--- src/rtl/fp_i2f_seq.sv ---
// fp_i2f_seq -- sequential integer to single-precision converter
// (fcvt.s.w / fcvt.s.wu) for the FPU datapath.
//
// The result is a packed IEEE-754 word {sign, exp[7:0], frac[22:0]}, the
// same layout the adder's unpack stage consumes. Both sides use valid/ready
// handshakes and only one conversion is in flight at a time.
//
// Build option:
//   FP_I2F_FAST_NORM_EN  defined   -> normalize in one cycle using a
//                                     combinational leading-zero count
//                        undefined -> normalize one bit per cycle
//   Results and flags are the same in both builds; only latency differs.
//
// Ports:
//   clk        clock
//   rst        synchronous active-high reset, aborts any transaction
//   in_valid   request valid
//   in_ready   block can accept a request (high only in IDLE)
//   int_in     32-bit integer operand
//   is_signed  1 = int_in is two's complement, 0 = unsigned
//   r_mode     000 RNE, 001 RTZ, 010 RDN, 011 RUP, 100 RMM
//   out_valid  result valid
//   out_ready  consumer accepts result
//   fp_out     packed single-precision result
//   inexact    guard|sticky was nonzero
//   mode_err   r_mode was 101..111; the conversion rounds as RNE
//
// State  | meaning
// IDLE   | waiting for a request, in_ready high
// NORM   | shifting mag left until bit 31 is set
// ROUND  | apply rounding, build the packed result
// DONE   | result presented, waiting for out_ready

module fp_i2f_seq #(
  parameter int unsigned BIAS = 127
) (
  input  logic        clk,
  input  logic        rst,
  input  logic        in_valid,
  output logic        in_ready,
  input  logic [31:0] int_in,
  input  logic        is_signed,
  input  logic [2:0]  r_mode,
  output logic        out_valid,
  input  logic        out_ready,
  output logic [31:0] fp_out,
  output logic        inexact,
  output logic        mode_err
);

  typedef enum logic [1:0] {IDLE, NORM, ROUND, DONE} state_t;

  // Exponent of a value whose leading one sits in bit 31.
  localparam logic [7:0] EXP_LOAD = 8'(BIAS + 31);

  state_t      state_q, state_d;
  logic        sign_q, sign_d;
  logic [31:0] mag_q, mag_d;
  logic [7:0]  exp_q, exp_d;
  logic [2:0]  rmode_q, rmode_d;
  logic        mode_err_q, mode_err_d;
  logic [31:0] fp_out_q, fp_out_d;
  logic        inexact_q, inexact_d;
  logic        out_valid_q, out_valid_d;
  logic        in_ready_q, in_ready_d;

  logic        sign_in;
  logic [31:0] mag_in;
  logic [22:0] frac;
  logic        guard_bit;
  logic        sticky_bit;
  logic        round_up;
  logic [23:0] frac_inc;
  logic [7:0]  exp_rnd;

`ifdef FP_I2F_FAST_NORM_EN
  logic [4:0]  lz;

  // Position of the highest set bit, expressed as a leading-zero count.
  // Only used on a nonzero magnitude.
  function automatic logic [4:0] lzc(input logic [31:0] v);
    logic [4:0] n;
    n = 5'd0;
    for (int i = 0; i < 32; i++) begin
      if (v[i]) n = 5'(31 - i);
    end
    return n;
  endfunction
`endif

  always_comb begin
    state_d    = state_q;
    sign_d     = sign_q;
    mag_d      = mag_q;
    exp_d      = exp_q;
    rmode_d    = rmode_q;
    mode_err_d = mode_err_q;
    fp_out_d   = fp_out_q;
    inexact_d  = inexact_q;

    sign_in    = is_signed & int_in[31];
    mag_in     = sign_in ? (~int_in + 32'd1) : int_in;
    frac       = mag_q[30:8];
    guard_bit  = mag_q[7];
    sticky_bit = |mag_q[6:0];
    round_up   = 1'b0;
    frac_inc   = 24'd0;
    exp_rnd    = exp_q;
`ifdef FP_I2F_FAST_NORM_EN
    lz         = lzc(mag_q);
`endif

    unique case (state_q)
      IDLE: begin
        if (in_valid) begin
          sign_d     = sign_in;
          mag_d      = mag_in;
          exp_d      = EXP_LOAD;
          rmode_d    = r_mode;
          mode_err_d = (r_mode > 3'd4);
          if (mag_in == 32'd0) begin
            // Zero has no leading one to find; emit +0 directly.
            sign_d    = 1'b0;
            fp_out_d  = 32'd0;
            inexact_d = 1'b0;
            state_d   = DONE;
          end else begin
            state_d = NORM;
          end
        end
      end

      NORM: begin
`ifdef FP_I2F_FAST_NORM_EN
        mag_d   = mag_q << lz;
        exp_d   = EXP_LOAD - 8'(lz);
        state_d = ROUND;
`else
        if (mag_q[31]) begin
          state_d = ROUND;
        end else begin
          mag_d = mag_q << 1;
          exp_d = exp_q - 8'd1;
        end
`endif
      end

      ROUND: begin
        unique case (rmode_q)
          3'd1:    round_up = 1'b0;
          3'd2:    round_up = sign_q & (guard_bit | sticky_bit);
          3'd3:    round_up = ~sign_q & (guard_bit | sticky_bit);
          3'd4:    round_up = guard_bit;
          default: round_up = guard_bit & (sticky_bit | frac[0]);
        endcase
        // A carry out of the fraction leaves it all zeros and bumps the
        // exponent; the largest exponent reachable is BIAS+32, so no overflow.
        frac_inc  = {1'b0, frac} + 24'(round_up);
        exp_rnd   = exp_q + 8'(frac_inc[23]);
        fp_out_d  = {sign_q, exp_rnd, frac_inc[22:0]};
        inexact_d = guard_bit | sticky_bit;
        state_d   = DONE;
      end

      DONE: begin
        if (out_ready) state_d = IDLE;
      end

      default: state_d = IDLE;
    endcase

    out_valid_d = (state_d == DONE);
    in_ready_d  = (state_d == IDLE);
  end

  always_ff @(posedge clk) begin
    if (rst) begin
      state_q     <= IDLE;
      sign_q      <= 1'b0;
      mag_q       <= 32'd0;
      exp_q       <= 8'd0;
      rmode_q     <= 3'd0;
      mode_err_q  <= 1'b0;
      fp_out_q    <= 32'd0;
      inexact_q   <= 1'b0;
      out_valid_q <= 1'b0;
      in_ready_q  <= 1'b1;
    end else begin
      state_q     <= state_d;
      sign_q      <= sign_d;
      mag_q       <= mag_d;
      exp_q       <= exp_d;
      rmode_q     <= rmode_d;
      mode_err_q  <= mode_err_d;
      fp_out_q    <= fp_out_d;
      inexact_q   <= inexact_d;
      out_valid_q <= out_valid_d;
      in_ready_q  <= in_ready_d;
    end
  end

  assign in_ready  = in_ready_q;
  assign out_valid = out_valid_q;
  assign fp_out    = fp_out_q;
  assign inexact   = inexact_q;
  assign mode_err  = mode_err_q;

endmodule

--- config.mk ---
export PLATFORM = ihp-sg13g2
export DESIGN_NAME = fp_i2f_seq
export DESIGN_NICKNAME = d
export VERILOG_FILES = /design/src/rtl/fp_i2f_seq.sv
export SDC_FILE = /design/constraint.sdc
export NUM_CORES = 1
export LEC_CHECK = 0
export BUFFER_PORTS_ARGS = -buffer_cell sg13g2_buf_2
export CORE_UTILIZATION = 50
export CTS_BUF_LIST = sg13g2_buf_4 sg13g2_buf_8
export CTS_CLUSTER_DIAMETER = 150
export CTS_CLUSTER_SIZE = 6
export DETAILED_ROUTE_END_ITERATION = 10
export PLACE_DENSITY = 0.82
export REMOVE_ABC_BUFFERS = 1
export SYNTH_ARGS = -nofsm -noshare
export SYNTH_HDL_FRONTEND = slang
export SYNTH_SLANG_ARGS = --single-unit
--- constraint.sdc ---
create_clock -name clk -period 1.9 [get_ports clk]
set_input_delay 0 -clock clk [delete_from_list [all_inputs] [get_ports clk]]
set_output_delay 0 -clock clk [all_outputs]
set_load 0.03 [all_outputs]
# Word level (Yosys, flattened, before mapping)
# Index checks and enable logic that the tools add are counted.
[op_classes]
mux = 21
magnitude_cmp = 1
eq_ne = 11
n_reduce_logical = 10
n_addsub = 4
n_bitwise = 8
[ops]
columns = ["cell", "count"]
rows = [
  ["two-way mux 32 bit", 5],
  ["one-hot mux 32 bit (2 select lines)", 2],
  ["adder 32 x 1 -> 32 bit (second input constant)", 1],
  ["logical NOT 32 bit", 1],
  ["NOT 32 bit", 1],
  ["adder 23 x 1 -> 24 bit", 1],
  ["two-way mux 8 bit", 2],
  ["one-hot mux 8 bit (2 select lines)", 1],
  ["adder 8 x 1 -> 8 bit", 1],
  ["two-way mux 2 bit", 4],
  ["one-hot mux 2 bit (4 select lines)", 1],
  ["subtractor 8 x 1 -> 8 bit (second input constant)", 1],
  ["OR reduction 7 bit", 1],
  ["equality test 2 bit (second input constant)", 3],
  ["equality test 3 x 2 -> 1 bit (second input constant)", 2],
  ["inequality test 2 bit (second input constant)", 3],
  ["AND reduction 3 bit", 2],
  ["AND 1 bit", 4],
  ["logical NOT 2 bit", 2],
  ["two-way mux 1 bit", 4],
  ["one-hot mux 1 bit (4 select lines)", 1],
  ["AND reduction 2 bit", 2],
  ["nonzero test 2 bit", 2],
  ["equality test 3 x 1 -> 1 bit (second input constant)", 1],
  ["other kinds (6)", 7],
]
[word_totals]
elab_cells = 66
reg_bits = 82
output_inout_bits = 36
in_bits = 40

# Depth between registers and ports, before layout
[depth]
depth_word = 8
depth_mapped = 10
mapped_depth_nobuf = 6

# Worst setup path before layout
# OpenSTA, ideal clock, no wires.
[synth_path]
path_kind = "reg-to-reg"
from = "register mag_q[17]"
to = "register fp_out_q[25] (netlist: fp_out[25])"
arrival_time_ns = 1.171
period_less_slack_ns = 1.290
required_time_ns = 1.781
path_slack_ns = 0.610
n_path_buf = 4
stages_incl_launch_ff = 11
cell_sequence = "dfrbpq_1 buf_2 nand4_1 buf_1 or2_1 nor3_1 o21ai_1 buf_1 buf_2 or4_1 nand3_1"
[synth_between]
elab_chain_len = 3
[synth_lines]
columns = ["element", "line_no", "source"]
rows = [
  ["start: declaration", "58", "logic [31:0] mag_q, mag_d;"],
  ["start signal: assignment", "191", "mag_q <= mag_d;"],
  ["adder 23 x 1 -> 24 bit", "158", "frac_inc = {1'b0, frac} + 24'(round_up);"],
  ["adder 8 x 1 -> 8 bit", "159", "exp_rnd = exp_q + 8'(frac_inc[23]);"],
  ["one-hot mux 32 bit (2 select lines)", "113", "unique case (state_q)"],
  ["end signal: assignment", "195", "fp_out_q <= fp_out_d;"],
  ["end: declaration", "62", "logic [31:0] fp_out_q, fp_out_d;"],
]
# Every way passes these cells.
# A chain may end at the register's enable or synchronous reset.

# Worst setup path after layout
[layout_path]
from = "input int_in[0]"
to = "register mag_q[19]"
[layout_between]
elab_chain_len = 5
[layout_lines]
columns = ["element", "line_no", "source"]
rows = [
  ["start: declaration", "41", "input logic [31:0] int_in,"],
  ["NOT 32 bit", "102", "mag_in = sign_in ? (~int_in + 32'd1) : int_in;"],
  ["adder 32 x 1 -> 32 bit", "102", ""],
  ["two-way mux 32 bit", "102", ""],
  ["two-way mux 32 bit", "115", "if (in_valid) begin"],
  ["one-hot mux 32 bit (2 select lines)", "113", ""],
]
# Every way passes these cells. The select of a mux whose other input is x is not followed.

==> metrics.txt <==
share of the synthesized area in the top cell type=42.8%; Via density=6.05; initial antenna violation count=0; Fmax achieved=573 MHz; Initial Util=52.1%; Sw Share=20.3%; post-route ant nets=0; synth top area cells=dfrbpq_1, o21ai_1, nand2_1; critical path type=in2reg; H-tree lvl count=4; crit-path cells=dlygate4sd3_1 > buf_2 > nor4_2 > nand3_1 > buf_1 > nor3_1 > or3_1 > a21o_1 > a21oi_1 > dlygate4sd3_1; 1st-iter DRT viols=394; height of the chip=172 microns; ys flop type=dfrbpq_1; Overall Power=4.20 mW; Total GRT Usage=9.56%; clock power share=26.7%; HP Class=in2reg; largest net degree at the start of global routing=17; Final Hold Vio Count=0; via count=5,249; Placer Congestion=0.560; Crit. End Element=flop; Slew @ Worst Pin=0.375 ns; maximum clock path buffer count=2; failing checks=max-fanout violations; Fillers=915; row cnt=35; Pwr Density=360 mW/mm^2; endpoints failing setup=0; Crit-path slowest cell=dlygate4sd3_1; max incr delay on CP=0.38 ns; # IOs=76; max-fanout violation count=1; Num CTS Buffers=17; max_cap viols=0; status=complete, but fails checks; wire per inst=23.3 microns; min cycle time layout=1.74 ns; post-synth cell types=31; Detail Placement HPWL=15,600 microns; CP required=2.12 ns; CTS tree=done; CORE AREA=0.0180 sq mm; # port buffers=75; Comb pwr share=12.3%; DRC Markers=0; TAP cells=0; RR Startpoint=state_q[0]$_SDFF_PP0_; Area Overhead vs Synth=24.3%; hold_sp=int_in[20]; Yosys top cell by area=dfrbpq_1; Setup crit start kind=input port; Die ar.=0.0296 sq mm; CP startpoint=int_in[0]; count leader, synth=dfrbpq_1; Mapped Area=0.00939 sq mm; Sequential Power Share=61.0%; synthesized area per cell=14.6 sq um; Synth Instances=645; synth warn=1; RSZ-0062 raised after global routing=no; number of global-route vias before repair=5,171; clk slew on worst S/H paths=0.03 ns; first-pass GRT wire length=32,700 microns; Switch Pwr=0.854 mW; first-pass detailed-route iteration total=5; worst-skew pair later-pin latency=0.34 ns; Antenna Cells=0; slew margin rel.=85.0%; fin util=64.7%; dominant cell type by count on the critical path=dlygate4sd3_1; final wirelength=20,200 microns; Clock Skews=0.00959 ns; max-slew violation count=0; Max VDD drop=7560 uV; pre-CTS WS=0.343 ns; Setup TNS=0 ns; share of layout cells above drive strength 1=11.8%; Lkg Pwr=464 nW; Setup WS post-layout=0.156 ns; Final Net Count=895; gr ovfl total=0; post-synthesis sequential area ratio=42.8%; synth cell count leaders=dfrbpq_1, nand2_1, o21ai_1; #FFs+latches synth=82; P_int=3.35 mW; Crit path arrival time=1.96 ns; CP max FO=8; CTS root buffer=buf_4; Sink Count=82; Chip Width=172 microns; fin crit share=91.8%
## final timing paths
path              cells after the start  slack, ns                      to
setup / recovery                     10       0.16  mag_q[19]$_SDFFE_PP0P_
hold / removal                        5       0.02  mag_q[20]$_SDFFE_PP0P_
setup reg to reg                      8       0.20  mag_q[19]$_SDFFE_PP0P_
hold reg to reg                       2       0.29  fp_out[6]$_SDFFE_PP0P_
## layout by cell type (no fill, tap or decap), types with 32 or more instances in the layout
master and count:
nand2_1 70, inv_1 38, tiehi 82, dlygate4sd3_1 37, buf_1 50, nand3_1 47
dfrbpq_1 82, buf_2 80, a22oi_1 32, o21ai_1 68, a21oi_1 48
## power by group through the flow
stage          registers [mW]  logic, mW  clock network [mW]
2_1_floorplan            2.58      0.269                   0
3_3_place_gp             2.58      0.442                   0
3_5_place_dp             2.59      0.457                   0
4_1_cts                  2.56      0.506                1.15
5_1_grt                  2.58      0.574                1.23
6_report                 2.56      0.517                1.12
## metrics by stage
step	cell area, sq um	hold slack, ns	cells
finish	11700	0.0182	867
global route	11700	0.0262	867
global placement	10600	0.180	797
CTS	11700	0.00511	865
floorplan	9490	0.0527	668
detailed placement	10600	0.184	797
## logic make-up (layout without fill, tap and decap cells)
| logic type | after synthesis | count (layout) | share of synthesized area [%] |
|---|---|---|---|
| buffers and inverters | 82 | 223 | 6.55 |
| DFF | 82 | 82 | 42.8 |
| other | 1 | 82 | 0.0773 |
| AOI/OAI and AO/OA | 165 | 165 | 17.4 |
| and+or+nand+nor | 280 | 280 | 27.7 |
| xor gates and xnor gates | 33 | 33 | 5.10 |
| muxes | 2 | 2 | 0.387 |
## what timing repair did
action | 4_1_cts | 5_1_grt
setup buffers | 0 | 2
resized for setup | 0 | 1
setup endpoints to repair | 0 | 1
hold endpoints to repair | 36 | 0
hold buffers | 37 | 0
## area by class of cell
class | instances | area [sq um] | area share, %
inverter | 24 | 131 | 1.12
clock inverter | 14 | 76.2 | 0.653
sequential | 82 | 4020 | 34.4
tie | 82 | 595 | 5.10
timing repair buffer | 168 | 1710 | 14.6
multi-input combinational | 480 | 4750 | 40.7
clock buffer | 17 | 392 | 3.36
## critical path, delay by kind of cell
kind | cells | cell delay [ns]
buffers and inverters | 4 | 1.04
and+or+nand+nor | 4 | 0.77
AOI/OAI and AO/OA | 2 | 0.16
## registers in the layout, indices dropped and copies added, names as in the netlist
name       count
fp_out        32
mag_q         32
exp_q          8
rmode_q        3
state_q        2
in_ready       1
inexact        1
mode_err       1
out_valid      1
sign_q         1
## layer usage
layer   vias to the layer above  GRT usage, %  wire length, microns
Metal1                     2700             -                     -
Metal2                     2270          25.5                 10500
Metal3                      277          13.8                  8040
Metal4                        2         0.261                  1660
Metal5                        -             0                     4
(Power assumes the default switching activity.)
